<file path="src/rtl/bp_resolve_queue_pkg.sv">
// rtl/bp_resolve_queue_pkg.sv - shared types and helpers for the branch resolve queue
// Entry layout and redirect arithmetic used by both the queue and its buffer.
package bp_resolve_queue_pkg;

    typedef logic [31:0] rv32i_word;

    typedef struct packed {
        rv32i_word pc;
        logic      pred;
    } bp_entry_t;

    localparam rv32i_word BP_PC_INC = 32'd4;

    // Correct next PC once the real direction is known; fall-through wraps at 2^32.
    function automatic rv32i_word bp_redirect_pc(input bp_entry_t entry,
                                                 input logic      taken,
                                                 input rv32i_word target);
        return taken ? target : entry.pc + BP_PC_INC;
    endfunction

endpackage

</file>
<file path="src/rtl/bp_resolve_queue_if.sv">
// rtl/bp_resolve_queue_if.sv - fetch/execute/predictor signal bundle for the resolve queue
// The pipeline side is the master; the queue itself is the slave.
interface bp_resolve_queue_if
    import bp_resolve_queue_pkg::*;
#(
    parameter int DEPTH = 4,
    parameter int CW    = 32
);

    logic                     stall;
    logic                     push;
    rv32i_word                push_pc;
    logic                     push_pred;
    logic                     resolve;
    logic                     resolve_taken;
    rv32i_word                resolve_target;

    logic                     upd_en;
    rv32i_word                upd_addr;
    logic                     upd_taken;
    logic                     mispredict;
    rv32i_word                redirect_pc;
    logic [$clog2(DEPTH):0]   count;
    logic                     full;
    logic                     empty;
    logic                     overflow;
    logic                     underflow;
    logic [CW-1:0]            correct_cnt;
    logic [CW-1:0]            mispred_cnt;

    modport master (
        output stall, push, push_pc, push_pred, resolve, resolve_taken, resolve_target,
        input  upd_en, upd_addr, upd_taken, mispredict, redirect_pc,
        input  count, full, empty, overflow, underflow, correct_cnt, mispred_cnt
    );

    modport slave (
        input  stall, push, push_pc, push_pred, resolve, resolve_taken, resolve_target,
        output upd_en, upd_addr, upd_taken, mispredict, redirect_pc,
        output count, full, empty, overflow, underflow, correct_cnt, mispred_cnt
    );

endinterface

</file>
<file path="src/rtl/bp_resolve_queue_fifo.sv">
// rtl/bp_resolve_queue_fifo.sv - DEPTH-entry circular buffer of in-flight predictions
// Flush collapses head onto tail and outranks any push or pop in the same cycle.
module bp_resolve_queue_fifo
    import bp_resolve_queue_pkg::*;
#(
    parameter int DEPTH = 4
) (
    input  logic                   clk,
    input  logic                   rst,
    input  logic                   i_push,
    input  logic                   i_pop,
    input  logic                   i_flush,
    input  bp_entry_t              i_wdata,
    output bp_entry_t              o_rdata,
    output logic [$clog2(DEPTH):0] o_count,
    output logic                   o_full,
    output logic                   o_empty
);

    localparam int AW = $clog2(DEPTH);

    bp_entry_t       r_mem [DEPTH];
    logic [AW-1:0]   r_head;
    logic [AW-1:0]   r_tail;
    logic [AW:0]     r_count;

    logic            w_do_pop;
    logic            w_do_push;

    assign o_full    = (r_count == (AW+1)'(DEPTH));
    assign o_empty   = (r_count == '0);
    assign o_count   = r_count;
    assign o_rdata   = r_mem[r_head];

    // A pop frees the slot a simultaneous push needs when the buffer is full.
    assign w_do_pop  = i_pop & ~o_empty & ~i_flush;
    assign w_do_push = i_push & (~o_full | w_do_pop) & ~i_flush;

    always_ff @(posedge clk) begin
        if (rst) begin
            r_head  <= '0;
            r_tail  <= '0;
            r_count <= '0;
        end else if (i_flush) begin
            r_head  <= r_tail;
            r_count <= '0;
        end else begin
            if (w_do_push) begin
                r_tail <= r_tail + AW'(1);
            end
            if (w_do_pop) begin
                r_head <= r_head + AW'(1);
            end
            unique case ({w_do_push, w_do_pop})
                2'b10:   r_count <= r_count + (AW+1)'(1);
                2'b01:   r_count <= r_count - (AW+1)'(1);
                default: r_count <= r_count;
            endcase
        end
    end

    always_ff @(posedge clk) begin
        if (!rst && w_do_push) begin
            r_mem[r_tail] <= i_wdata;
        end
    end

endmodule

</file>
<file path="src/rtl/bp_resolve_queue.sv">
// rtl/bp_resolve_queue.sv - matches fetch predictions to execute outcomes
// Drives predictor training, mispredict redirect, error pulses and accuracy counters.
module bp_resolve_queue
    import bp_resolve_queue_pkg::*;
#(
    parameter int DEPTH = 4,
    parameter int CW    = 32
) (
    input  logic                 clk,
    input  logic                 rst,
    bp_resolve_queue_if.slave    bus
);

    localparam int CNTW = $clog2(DEPTH) + 1;

    bp_entry_t         w_head;
    bp_entry_t         w_push_entry;
    logic [CNTW-1:0]   w_count;
    logic              w_full;
    logic              w_empty;
    logic              w_eff_resolve;
    logic              w_flush_now;
    logic              w_eff_push;
    logic              w_overflow_now;
    logic              w_underflow_now;

    logic              r_upd_en;
    rv32i_word         r_upd_addr;
    logic              r_upd_taken;
    logic              r_mispredict;
    rv32i_word         r_redirect_pc;
    logic              r_overflow;
    logic              r_underflow;
    logic [CW-1:0]     r_correct_cnt;
    logic [CW-1:0]     r_mispred_cnt;

    assign w_push_entry    = '{pc: bus.push_pc, pred: bus.push_pred};

    assign w_eff_resolve   = bus.resolve & ~bus.stall & ~w_empty;
    assign w_flush_now     = w_eff_resolve & (w_head.pred != bus.resolve_taken);
    // A push in the mispredicting cycle is younger than the bad branch, so it dies too.
    assign w_eff_push      = bus.push & ~bus.stall & (~w_full | w_eff_resolve) & ~w_flush_now;
    assign w_overflow_now  = bus.push & ~bus.stall & w_full & ~w_eff_resolve;
    assign w_underflow_now = bus.resolve & ~bus.stall & w_empty;

    bp_resolve_queue_fifo #(
        .DEPTH (DEPTH)
    ) u_fifo (
        .clk     (clk),
        .rst     (rst),
        .i_push  (w_eff_push),
        .i_pop   (w_eff_resolve),
        .i_flush (w_flush_now),
        .i_wdata (w_push_entry),
        .o_rdata (w_head),
        .o_count (w_count),
        .o_full  (w_full),
        .o_empty (w_empty)
    );

    always_ff @(posedge clk) begin
        if (rst) begin
            r_upd_en      <= 1'b0;
            r_upd_addr    <= '0;
            r_upd_taken   <= 1'b0;
            r_mispredict  <= 1'b0;
            r_redirect_pc <= '0;
            r_overflow    <= 1'b0;
            r_underflow   <= 1'b0;
        end else begin
            r_upd_en      <= w_eff_resolve;
            r_upd_addr    <= w_eff_resolve ? w_head.pc : '0;
            r_upd_taken   <= w_eff_resolve & bus.resolve_taken;
            r_mispredict  <= w_flush_now;
            r_redirect_pc <= w_eff_resolve ?
                             bp_redirect_pc(w_head, bus.resolve_taken, bus.resolve_target) : '0;
            r_overflow    <= w_overflow_now;
            r_underflow   <= w_underflow_now;
        end
    end

    always_ff @(posedge clk) begin
        if (rst) begin
            r_correct_cnt <= '0;
            r_mispred_cnt <= '0;
        end else if (w_eff_resolve) begin
            if (w_flush_now) begin
                r_mispred_cnt <= r_mispred_cnt + CW'(1);
            end else begin
                r_correct_cnt <= r_correct_cnt + CW'(1);
            end
        end
    end

    assign bus.upd_en      = r_upd_en;
    assign bus.upd_addr    = r_upd_addr;
    assign bus.upd_taken   = r_upd_taken;
    assign bus.mispredict  = r_mispredict;
    assign bus.redirect_pc = r_redirect_pc;
    assign bus.count       = w_count;
    assign bus.full        = w_full;
    assign bus.empty       = w_empty;
    assign bus.overflow    = r_overflow;
    assign bus.underflow   = r_underflow;
    assign bus.correct_cnt = r_correct_cnt;
    assign bus.mispred_cnt = r_mispred_cnt;

endmodule

</file>
<file path="src/flat_wrapper.sv">
// flat-port wrapper written by rule: the top's interface ports become plain ports
module bp_resolve_queue_flat import bp_resolve_queue_pkg::*;
#(
    parameter int DEPTH = 4,
    parameter int CW    = 32
)
  (clk, rst, bus_stall, bus_push, bus_push_pc, bus_push_pred, bus_resolve, bus_resolve_taken, bus_resolve_target, bus_upd_en, bus_upd_addr, bus_upd_taken, bus_mispredict, bus_redirect_pc, bus_count, bus_full, bus_empty, bus_overflow, bus_underflow, bus_correct_cnt, bus_mispred_cnt);
  bp_resolve_queue_if #(.DEPTH(DEPTH), .CW(CW)) bus_i ();
  input  logic clk;
  input  logic rst;
  input wire logic [$bits(bus_i.stall)-1:0] bus_stall;
  input wire logic [$bits(bus_i.push)-1:0] bus_push;
  input wire logic [$bits(bus_i.push_pc)-1:0] bus_push_pc;
  input wire logic [$bits(bus_i.push_pred)-1:0] bus_push_pred;
  input wire logic [$bits(bus_i.resolve)-1:0] bus_resolve;
  input wire logic [$bits(bus_i.resolve_taken)-1:0] bus_resolve_taken;
  input wire logic [$bits(bus_i.resolve_target)-1:0] bus_resolve_target;
  output wire logic [$bits(bus_i.upd_en)-1:0] bus_upd_en;
  output wire logic [$bits(bus_i.upd_addr)-1:0] bus_upd_addr;
  output wire logic [$bits(bus_i.upd_taken)-1:0] bus_upd_taken;
  output wire logic [$bits(bus_i.mispredict)-1:0] bus_mispredict;
  output wire logic [$bits(bus_i.redirect_pc)-1:0] bus_redirect_pc;
  output wire logic [$bits(bus_i.count)-1:0] bus_count;
  output wire logic [$bits(bus_i.full)-1:0] bus_full;
  output wire logic [$bits(bus_i.empty)-1:0] bus_empty;
  output wire logic [$bits(bus_i.overflow)-1:0] bus_overflow;
  output wire logic [$bits(bus_i.underflow)-1:0] bus_underflow;
  output wire logic [$bits(bus_i.correct_cnt)-1:0] bus_correct_cnt;
  output wire logic [$bits(bus_i.mispred_cnt)-1:0] bus_mispred_cnt;
  assign bus_i.stall = bus_stall;
  assign bus_i.push = bus_push;
  assign bus_i.push_pc = bus_push_pc;
  assign bus_i.push_pred = bus_push_pred;
  assign bus_i.resolve = bus_resolve;
  assign bus_i.resolve_taken = bus_resolve_taken;
  assign bus_i.resolve_target = bus_resolve_target;
  assign bus_upd_en = bus_i.upd_en;
  assign bus_upd_addr = bus_i.upd_addr;
  assign bus_upd_taken = bus_i.upd_taken;
  assign bus_mispredict = bus_i.mispredict;
  assign bus_redirect_pc = bus_i.redirect_pc;
  assign bus_count = bus_i.count;
  assign bus_full = bus_i.full;
  assign bus_empty = bus_i.empty;
  assign bus_overflow = bus_i.overflow;
  assign bus_underflow = bus_i.underflow;
  assign bus_correct_cnt = bus_i.correct_cnt;
  assign bus_mispred_cnt = bus_i.mispred_cnt;
  bp_resolve_queue #(.DEPTH(DEPTH), .CW(CW)) u_core (.clk(clk), .rst(rst), .bus(bus_i));
endmodule
</file>
<file path="config.mk">
export PLATFORM = ihp-sg13g2
export DESIGN_NAME = bp_resolve_queue_flat
export DESIGN_NICKNAME = d
export VERILOG_FILES = /design/src/rtl/bp_resolve_queue_pkg.sv /design/src/rtl/bp_resolve_queue_if.sv /design/src/rtl/bp_resolve_queue_fifo.sv /design/src/rtl/bp_resolve_queue.sv /design/src/flat_wrapper.sv
export SDC_FILE = /design/constraint.sdc
export NUM_CORES = 1
export LEC_CHECK = 0
export BUFFER_PORTS_ARGS = -buffer_cell sg13g2_buf_2
export CORE_ASPECT_RATIO = 1.75
export CORE_MARGIN = 24
export CORE_UTILIZATION = 55
export DETAILED_ROUTE_END_ITERATION = 8
export GPL_TIMING_DRIVEN = 0
export PLACE_DENSITY_LB_ADDON = 0.15
export SLEW_MARGIN = 10
export SYNTH_ARGS = -nofsm -noshare
export SYNTH_HDL_FRONTEND = slang
export SYNTH_HIERARCHICAL = 1
export SYNTH_SLANG_ARGS = --single-unit
</file>
<file path="constraint.sdc">
create_clock -name clk -period 5.85 [get_ports clk]
set_clock_uncertainty 0.2 [all_clocks]
set_input_delay 0.2925 -clock clk [delete_from_list [all_inputs] [get_ports clk]]
set_output_delay 0.2925 -clock clk [all_outputs]
set_load 0.01 [all_outputs]
</file>
# Yosys cells after proc, flatten, opt, wreduce, memory -nomap -nowiden
# Memories as Yosys holds them, arrays and structs flattened. A register that Yosys moved wholly into a read port is not among the register bits.
# Cells that the tools add are included.
[word_totals]
in_bits = 71
elab_cells = 63
register_bits = 140
out_inout_bits = 138
memories = 1
ram_bits = 132
[op_classes]
eq_ne = 4
reduce_logical = 10
n_addsub = 7
bitwise_logic = 21
n_mux = 8
[memory_table]
columns = ["name", "words", "width", "rd", "rd_clocked_by_memory_dff", "wr", "line_no", "source"]
rows = [
  ["u_core.u_fifo.r_mem", 4, 33, 1, 1, 1, "bp_resolve_queue_fifo.sv:22", "bp_entry_t r_mem [DEPTH];"],
]
[ops]
columns = ["operator", "n"]
rows = [
  ["$add 32x1->32 const B", 2],
  ["$add 32x3->32 const B", 1],
  ["$mux 32", 1],
  ["$and 1x1->1", 14],
  ["$mux 2", 4],
  ["$pmux 3 s2", 1],
  ["$reduce_and 2->1", 3],
  ["$not 1->1", 5],
  ["$add 2x1->2 const B", 2],
  ["$reduce_bool 2->1", 2],
  ["$reduce_or 2->1", 2],
  ["$add 3x1->3 const B", 1],
  ["$eq 3x3->1 const B", 1],
  ["$logic_not 3->1", 1],
  ["$sub 3x1->3 const B", 1],
  ["$eq 2x1->1 const B", 1],
  ["$eq 2x2->1 const B", 1],
  ["$mux 1", 2],
  ["$or 1x1->1", 2],
  ["$logic_and 1x1->1", 1],
  ["$logic_not 1->1", 1],
  ["$ne 1x1->1", 1],
]

# Longest topological paths before layout
# Gate-level depths: netlist of the first run.
[logic_depth]
word_depth = 12
mapped_depth = 16
mapped_depth_nobuf = 10

# Hierarchy
# Netlist of the first run, hierarchy kept.
[by_module_without_submodules]
columns = ["module", "area_per_inst_um2", "seq_area_each_um2", "cells_per_inst", "instances"]
rows = [
  ["bp_resolve_queue_fifo", 11710.1, 6907.4, 386, 1],
  ["bp_resolve_queue", 11610.3, 6515.5, 651, 1],
]

# Worst setup path before layout of the first run
# OpenSTA, ideal clock, no wires.
[synth_timing]
path_type = "reg2reg"
start = "register with a tool-made name"
end = "memory u_core/u_fifo/r_mem[0][10] (netlist bit)"
slack_ns = 3.386
required_ns = 5.532
synth_period_minus_slack_ns = 2.464
setup_ns = 0.118
t_arrival_ns = 2.146
n_path_buf = 5
stages_incl_launch_ff = 15
cell_sequence = "dfrbpq_1 buf_1 buf_2 mux4_1 xor2_1 nor3_1 nor2_1 nor2_1 nand2b_2 a21o_1 buf_4 or4_1 buf_8 buf_16 mux2_1"
[synth_lines]
columns = ["item", "line_no"]
rows = [
  ["end, declared", "bp_resolve_queue_fifo.sv:22"],
]

==> metrics.cfg, run 1 <==
[outcome]
outcome=complete, no violations

[routing]
wirelength_um=50000
vias_per_cell=5.62
drtIter0Drc=527
wl_per_cell_um=29.8
ant_nets=0
drc=0
drt_pre_antenna_iters=5
routed-via-count=9409

[layout]
seqCellArea_um2=13400
n_antenna_cell=0
drive_gt1_frac=0.174
multiInputGateArea_um2=8750
nFillCells=1753
syn2layout_area_growth_pct=31.2
design_area_um2=30600
layout.nets=1742

[clock_network]
htreeDepth=3
postCtsSetupBuffers=0
cts_max_path_buffers=3
cts_resized=0
path_clk_slew_ns=0.03
cts.sinks=274
cts_buffers=44
insertion_delay_ns=0.31
clockRootBuffer=buf_8
cts_tree=built

[sta]
final_hold_viol_count=0
min_period_over_period=0.615
tns_ns=0
slew_viol_final=0
fmax_mhz=278
post-route-min-period_ns=3.60
drv_fanout=0
setup_viol=0
slew_headroom=0.800
rsz0062_at_grt=false
tightest_slew_ns=0.501
holdWs_ns=0.0351

[grt]
grt_max_degree=11
antenna_found_initial=0
grt_overflow_total=0
grt_pass1_wl_um=74000
grt_pass1_vias=9754
grtUsageTotal=0.101

[synth]
yosysUniqueCellTypes=36
ys_ff_latch=274
synth_ff_type=dfrbpq_1
syn-cell-area_um2=23300
ys_seq_area_frac=0.576
yosysWarnings=5
netlist_instances=1037
synth_area_leaders=dfrbpq_1, mux2_1, mux4_1, xor2_1, nor2_1
synth_common_cells=dfrbpq_1, mux2_1, nor2_1
yosysTopAreaCell=dfrbpq_1
synth.avg_cell_area_um2=22.5
yosysMostFrequentCell=dfrbpq_1
yosys.area.top_type_share=0.576

[die]
rows=71
dieHeight_um=320
ios=209
core_um2=41700
initial_core_util=0.559
die-area_um2=65300
die_w_um=204
nWellTaps=0

[setup_path]
worstPathRequired_ns=5.84
criticalPathCategory=reg2reg
crit_fanout=8
arrival_ns=3.58
endpoint_kind=register
worst_setup_path_start_kind=register

[place]
port_buffers=206
hpwl_um=39600
gp_congestion=0.567
placed_area_um2=27500

[job]
drv_cap=0

[pwr]
p_leak_nw=928
vdd_drop_max_mv=1.42
power_density_nw_per_um2=162

[worst_hold_path]
hold_class=in2reg

==> cells in the final DEF, fill, tap and decap left out, types with 8 or more instances in the layout <==
cell type / netlist / routed
mux4_1: 33 / 33
xor2_1: 40 / 40
o21ai_1: 46 / 46
dfrbpq_1: 274 / 274
nand3_1: 34 / 34
nor3_1: 12 / 12
xnor2_1: 27 / 27
inv_1: 21 / 21
buf_1: 53 / 101
tiehi: 2 / 274
nor4_1: 8 / 8
and2_1: 51 / 51
dlygate4sd3_1: 0 / 62
buf_8: 10 / 19
nand4_1: 26 / 26
buf_16: 6 / 47
or3_1: 24 / 24
mux2_1: 137 / 137
and4_1: 17 / 17
and3_1: 11 / 11
buf_2: 6 / 212
nand2_1: 32 / 32
nor2_1: 73 / 73
a21oi_1: 58 / 58
==> through the flow <==
stage / worst slack [ns] / utilization / std cells / power [W]
global placement: 2.87 / 0.651 / 1515 / 0.00325
CTS: 2.26 / 0.732 / 1673 / 0.00497
detailed placement: 2.27 / 0.659 / 1562 / 0.00327
finish: 2.25 / 0.733 / 1675 / 0.00495
global route: 2.06 / 0.733 / 1675 / 0.00509
floorplan: 3.39 / - / 1309 / 0.00313
==> area by class of cell <==
class                      count  share of cell area
timing repair buffer         316               0.106
inverter                      21             0.00374
clock buffer                  50              0.0677
tie                          274              0.0650
sequential                   274               0.439
multi-input combinational    660               0.286
buffer                        80              0.0333
==> critical path, stage by stage (launching register included) <==
cell and delay, ns:
dfrbpq_1 0.17, buf_1 0.22, buf_2 0.20, buf_1 0.40, mux4_1 0.38, xor2_1 0.15, nor3_1 0.26, nor2_1 0.10
nor2_1 0.21, nand2b_2 0.09, a21o_1 0.12, buf_4 0.09, nor4_2 0.10, buf_4 0.17, buf_8 0.10, buf_1 0.27
mux2_1 0.24
==> flip-flops by register name, indices dropped and copies added (netlist names), named ones only <==
signal                  flops
u_core/bus.redirect_pc     32
u_core/bus.underflow        1
u_core/bus.upd_taken        1
u_core/bus.upd_addr        32
u_core/bus.mispredict       1
u_core/u_fifo/r_tail        2
u_core/bus.mispred_cnt     32
u_core/u_fifo/r_head        2
u_core/bus.overflow         1
u_core/bus.upd_en           1
u_core/bus.correct_cnt     32
u_core/u_fifo/o_count       3
u_core/u_fifo/r_mem       132
==> layer usage <==
| layer | vias up | GRT usage | routed length, um |
|---|---|---|---|
| Metal2 | 4228 | 0.263 | 27000 |
| Metal3 | 248 | 0.144 | 20300 |
| Metal4 | 2 | 0.00980 | 2650 |
| Metal1 | 4931 | - | - |
| Metal5 | - | 0 | 1 |
==> repair_timing <==
item	4_1_cts	5_1_grt
setup endpoints to repair	0	0
hold endpoints to repair	158	1
hold buffers	61	1
==> cell families after synthesis <==
family | after synthesis | share of synthesized area
XOR/XNOR | 67 | 0.0417
flip-flops | 274 | 0.576
AND/OR/NAND/NOR | 313 | 0.129
other | 2 | 0.000622
buffers and inverters | 101 | 0.0486
AO/OA/AOI/OAI | 110 | 0.0436
multiplexers | 170 | 0.161
==> report_power, final <==
group          internal, W  switching, W  total [W]
sequential         0.00278     0.0000620    0.00284
combinational     0.000229      0.000201   0.000430
clock              0.00113      0.000551    0.00168
==> worst paths after layout <==
kind	slack, ns	depth (start not counted)	to	startpoint
worst max-delay path	2.25	16	u_core/u_fifo/r_mem[3][19]$_DFFE_PP_	register
worst min-delay path	0.04	4	u_core/bus.redirect_pc[10]$_SDFF_PP0_	bus_resolve_target[10]
worst min register to register	0.11	1	u_core/u_fifo/r_mem[2][13]$_DFFE_PP_	u_core/u_fifo/r_mem[2][13]$_DFFE_PP_
worst max register to register	2.25	16	u_core/u_fifo/r_mem[3][19]$_DFFE_PP_	register
Power figures use the tool's default switching activity.
==> inputs of run 2 (changes only) <==
clock period = 3.4 ns   (was 5.85 ns; I/O delays follow)
==> metrics.cfg, run 2 (synthesis gave the netlist of run 1 again) <==
[pwr]
power_frac_comb=0.088  ; about the same
netSwitchingFraction=0.165  ; +0.000668
clkPwrFrac=0.338  ; about the same
switchingPower_w=0.00141  ; +73%
p_seq_frac=0.574  ; about the same
p_int_w=0.00712  ; +72%
vdd_drop_max_mv=2.66  ; +88%
power_density_nw_per_um2=277  ; +71%
p_leak_nw=921  ; -0.72%

[sta]
drv_fanout=0  ; unchanged
slew_viol_final=0  ; unchanged
slew_headroom=0.795  ; -0.00485
fmax_mhz=312  ; +12%
setup_ws_ns=0.195  ; -2.06 ns
rsz0062_at_grt=false
setup_viol=0  ; unchanged
tightest_slew_ns=0.513  ; +0.0122 ns
post-route-min-period_ns=3.21  ; -0.391 ns
min_period_over_period=0.943  ; +0.328
final_hold_viol_count=0  ; unchanged

[die]
rows=71  ; unchanged
initial_core_util=0.559  ; unchanged
ios=209  ; unchanged
nWellTaps=0  ; unchanged
die-area_um2=65300  ; unchanged
core_um2=41700  ; unchanged
dieHeight_um=320  ; unchanged
die_w_um=204  ; unchanged

[routing]
ant_nets=0  ; unchanged
routed-via-count=9548  ; +1.5%
drtIter0Drc=646  ; +23%
vias_per_cell=5.67  ; +0.93%
wl_per_cell_um=30.1  ; +0.88%
drc=0  ; unchanged
wirelength_um=50700  ; +1.4%
drt_pre_antenna_iters=5  ; unchanged

[grt]
grt.busiest_layer=Metal2
antenna_found_initial=0  ; unchanged
gr-usage-metal4=0.0110  ; +0.00121
grt_pass1_wl_um=74800  ; +1.2%
gr-usage-metal2=0.267  ; +0.00369
grt_pass1_vias=9827  ; +0.75%
grt_overflow_total=0  ; unchanged
grt_max_degree=11  ; unchanged
grtUsageTotal=0.102  ; +0.00120
grtUsagemetal3=0.145  ; +0.000420

[layout]
syn2layout_area_growth_pct=31.9
final_cell_mix=dfrbpq_1, tiehi, buf_2
nFillCells=1738  ; -0.86%
design_area_um2=30800  ; +0.57%
top_register=u_core/u_fifo/r_mem
seqCellArea_um2=13400  ; unchanged
drive_gt1_frac=0.178  ; +0.00442
largest_register_ffs=132  ; unchanged
multiInputGateArea_um2=8760  ; +0.17%
layout.nets=1751  ; +0.52%
n_antenna_cell=0  ; unchanged

[setup_path]
endpoint_kind=register
worstPathRequired_ns=3.39  ; -2.45 ns
ff2ff_setup_slack_ns=0.19  ; -2.06 ns
crit_path_cell_trace=buf_1 -> buf_2 -> buf_2 -> mux4_1 -> xor2_1 -> nor3_2 -> nor2_1 -> nor2_1 -> nand2b_2 -> a21o_1 -> buf_4 -> or4_1 -> buf_8 -> buf_16 -> buf_1 -> mux2_1
arrival_ns=3.20  ; -0.38 ns
slowest_delay_ns=0.33  ; -0.07 ns
crit_fanout=8  ; unchanged
slowest_stage=mux4_1
criticalPathCategory=reg2reg
worst_setup_path_start_kind=register

[job]
drv_cap=0  ; unchanged

[clock_network]
postCtsSetupBuffers=0  ; unchanged
insertion_delay_ns=0.31  ; about the same
clockRootBuffer=buf_8
cts.sinks=274  ; unchanged
cts_buffers=44  ; unchanged
cts_max_path_buffers=3  ; unchanged
cts_tree=built
path_clk_slew_ns=0.03  ; about the same
htreeDepth=3  ; unchanged

[place]
gp_congestion=0.567  ; unchanged
dp_slack_ns=-0.177  ; -2.45 ns
port_buffers=206  ; unchanged
placed_area_um2=27500  ; unchanged
hpwl_um=39600  ; unchanged

[outcome]
outcome=complete, no violations

[worst_hold_path]
hold_class=reg2reg

-- run 2: cell count changes in the layout (fill, tap and decap cells not counted) --
cell	before	now
nor3_1	12	10
buf_2	212	219
nor3_2	0	2
buf_1	101	94
dlygate4sd3_1	62	71
-- run 2: stage by stage --
stage                     instances  TNS [ns]  total power (W)  hold slack, ns  utilization
after CTS                      1683         0          0.00855           0.118        0.736
after global placement         1515         0          0.00559           0.105        0.651
after global routing           1684         0          0.00876           0.124        0.737
after detailed placement       1562    -11.51          0.00562           0.110        0.659
after floorplan                1309         0          0.00539          0.0733            -
final                          1684         0          0.00853           0.114        0.737
-- run 2: routing by layer --
metal,vias up,wire [um]
Metal1,4948,-
Metal2,4334,27400
Metal3,264,20500
Metal4,2,2770
Metal5,-,4
-- run 2: timing repair --
item                                   CTS  global route
endpoints found under the hold margin  174             0
hold buffers                            71             0
setup endpoints to repair               96            96
resized for setup                        1             8
-- run 2: worst paths after layout --
| check | to | cells past startpoint | startpoint |
|---|---|---|---|
| min | u_core/u_fifo/r_mem[2][13]$_DFFE_PP_ | 1 | u_core/u_fifo/r_mem[2][13]$_DFFE_PP_ |
| min reg2reg | u_core/u_fifo/r_mem[2][13]$_DFFE_PP_ | 1 | u_core/u_fifo/r_mem[2][13]$_DFFE_PP_ |
| max | u_core/u_fifo/r_mem[0][18]$_DFFE_PP_ | 16 | register |
| max reg2reg | u_core/u_fifo/r_mem[0][18]$_DFFE_PP_ | 16 | register |
-- run 2: layout make-up --
| cell class | count | share of cell area |
|---|---|---|
| Buffer | 80 | 0.0331 |
| Clock buffer | 50 | 0.0673 |
| Inverter | 21 | 0.00371 |
| Multi-Input combinational cell | 660 | 0.285 |
| Sequential cell | 274 | 0.436 |
| Tie cell | 274 | 0.0646 |
| Timing Repair Buffer | 325 | 0.110 |
-- run 2: critical path: cells and delay by family, from the launching register on --
kind                   cells  cell delay (ns)
AO/OA/AOI/OAI              1             0.12
XOR/XNOR                   1             0.16
AND/OR/NAND/NOR            5             0.73
flip-flops                 1             0.17
buffers and inverters      7             1.19
multiplexers               2             0.52
-- run 2: power by group through the flow --
stage / combinational [W] / clock, W / sequential (W)
2_1_floorplan: 0.000502 / 0 / 0.00489
3_3_place_gp: 0.000668 / 0 / 0.00492
3_5_place_dp: 0.000688 / 0 / 0.00493
4_1_cts: 0.000745 / 0.00291 / 0.00490
5_1_grt: 0.000823 / 0.00302 / 0.00492
6_report: 0.000752 / 0.00289 / 0.00490
==> inputs of run 3 (changes only) <==
BUFFER_PORTS_ARGS = -buffer_cell sg13g2_buf_1   (was -buffer_cell sg13g2_buf_2)
==> metrics.cfg, run 3 (synthesis gave the netlist of run 1 again) <==
[grt]
grt_max_degree=9  ; -2
grt_pass1_vias=9716  ; -1.1%
grt_overflow_total=0  ; unchanged
grtUsageTotal=0.0993  ; -0.00269
antenna_found_initial=0  ; unchanged
grt_pass1_wl_um=73300  ; -2.1%

[layout]
top_register=u_core/u_fifo/r_mem
largest_register_ffs=132  ; unchanged
n_antenna_cell=0  ; unchanged
layout_commonest_cell=buf_1
drive_gt1_frac=0.0534  ; -0.125
fin_util=0.728  ; -0.00900
syn2layout_area_growth_pct=30.3
layout.nets=1751  ; unchanged
final_cell_mix=buf_1, dfrbpq_1, tiehi

[pwr]
vdd_drop_max_mv=4.68  ; +76%
finalPower_w=0.00852  ; -0.16%
p_leak_nw=925  ; +0.37%
power_density_nw_per_um2=280  ; +1.1%

[place]
hpwl_um=39400  ; -0.55%
port_buffers=206  ; unchanged
gp_congestion=0.567  ; about the same
dp_slack_ns=-0.191  ; -0.0132 ns

[routing]
vias_per_cell=5.63  ; -0.72%
wirelength_um=49100  ; -3.0%
wl_per_cell_um=29.2  ; -3.0%
drc=0  ; unchanged
drt_pre_antenna_iters=5  ; unchanged
drtIter0Drc=506  ; -22%
ant_nets=0  ; unchanged
routed-via-count=9479  ; -0.72%

[outcome]
outcome=complete, no violations

[sta]
final_hold_viol_count=0  ; unchanged
tightest_slew_ns=0.483  ; -0.0297 ns
rsz0062_at_grt=false
slew_headroom=0.807  ; +0.0118
holdWs_ns=0.116  ; +0.00125 ns
setup_ws_ns=0.226  ; +0.0311 ns
drv_fanout=0  ; unchanged
slew_viol_final=0  ; unchanged
setup_viol=0  ; unchanged
tns_ns=0  ; unchanged
min_period_over_period=0.934  ; -0.00914
post-route-min-period_ns=3.17  ; -0.0311 ns
fmax_mhz=315  ; +0.98%

[clock_network]
cts_tree=built
htreeDepth=3  ; unchanged
cts.sinks=274  ; unchanged
cts_buffers=44  ; unchanged
path_clk_slew_ns=0.03  ; about the same
insertion_delay_ns=0.31  ; about the same
cts_max_path_buffers=3  ; unchanged
clockRootBuffer=buf_8

[worst_hold_path]
worstHoldPathCells=1  ; unchanged
hold_class=reg2reg

[setup_path]
worst_setup_path_start_kind=register
endpoint_kind=register
crit_fanout=8  ; unchanged
arrival_ns=3.15  ; -0.05 ns
ff2ff_path_depth=16  ; unchanged
worstPathRequired_ns=3.38  ; about the same
criticalPathCategory=reg2reg

[die]
die-area_um2=65300  ; unchanged
die_w_um=204  ; unchanged
rows=71  ; unchanged
nWellTaps=0  ; unchanged
initial_core_util=0.559  ; unchanged
ios=209  ; unchanged
dieHeight_um=320  ; unchanged
core_um2=41700  ; unchanged

[job]
drv_cap=0  ; unchanged

-- run 3: cell types whose count changed in the layout (fill, tap and decap cells not counted) --
cell	delta
buf_1	+210
buf_2	-211
buf_4	+1
-- run 3: per-layer routing --
layer / vias to the layer above / track usage / wire, um
Metal5: - / 0 / 0
Metal4: 0 / 0.00785 / 2510
Metal3: 225 / 0.141 / 20000
Metal2: 4314 / 0.263 / 26600
Metal1: 4940 / - / -
-- run 3: report_power, final --
group	switching [W]	internal, W	total [W]
clock	0.000950	0.00194	0.00289
combinational	0.000348	0.000388	0.000737
sequential	0.000108	0.00479	0.00490
total	0.00141	0.00711	0.00852
-- run 3: critical path, stage by stage (launching register included) --
cell and delay [ns]:
dfrbpq_1 0.17, buf_1 0.22, buf_2 0.19, buf_4 0.20, mux4_1 0.30, xor2_1 0.15, nor3_2 0.18, nor2_1 0.08
nor2_1 0.20, nand2b_2 0.09, a21o_1 0.12, buf_4 0.09, nor4_2 0.09, buf_4 0.17, buf_8 0.10, buf_1 0.25
mux2_1 0.24
-- run 3: path summary, 6_finish.rpt --
check / start / end / slack (ns)
worst max-delay path: register / u_core/u_fifo/r_mem[3][26]$_DFFE_PP_ / 0.23
worst min-delay path: u_core/u_fifo/r_mem[0][18]$_DFFE_PP_ / u_core/u_fifo/r_mem[0][18]$_DFFE_PP_ / 0.12
worst max register to register: register / u_core/u_fifo/r_mem[3][26]$_DFFE_PP_ / 0.23
worst min register to register: u_core/u_fifo/r_mem[0][18]$_DFFE_PP_ / u_core/u_fifo/r_mem[0][18]$_DFFE_PP_ / 0.12
-- run 3: through the flow --
| step | cells | instance area [um^2] |
|---|---|---|
| after floorplan | 1309 | 25300 |
| after CTS | 1684 | 30400 |
| final | 1684 | 30400 |
| after global placement | 1515 | 26800 |
| after detailed placement | 1563 | 27100 |
| after global routing | 1684 | 30400 |
-- run 3: final cells by class --
| type | count | area [um^2] |
|---|---|---|
| Multi-Input combinational cell | 660 | 8760 |
| Timing Repair Buffer | 325 | 3010 |
| Inverter | 21 | 114 |
| Buffer | 80 | 1020 |
| Clock buffer | 50 | 2070 |
| Tie cell | 274 | 1990 |
| Sequential cell | 274 | 13400 |
| Fill cell | 1760 | 11300 |
-- run 3: what timing repair did --
item / 4_1_cts / 5_1_grt
hold buffers: 71 / 0
setup endpoints to repair: 96 / 96
endpoints found under the hold margin: 173 / 0
setup buffers: 0 / 0
resized for setup: 2 / 4
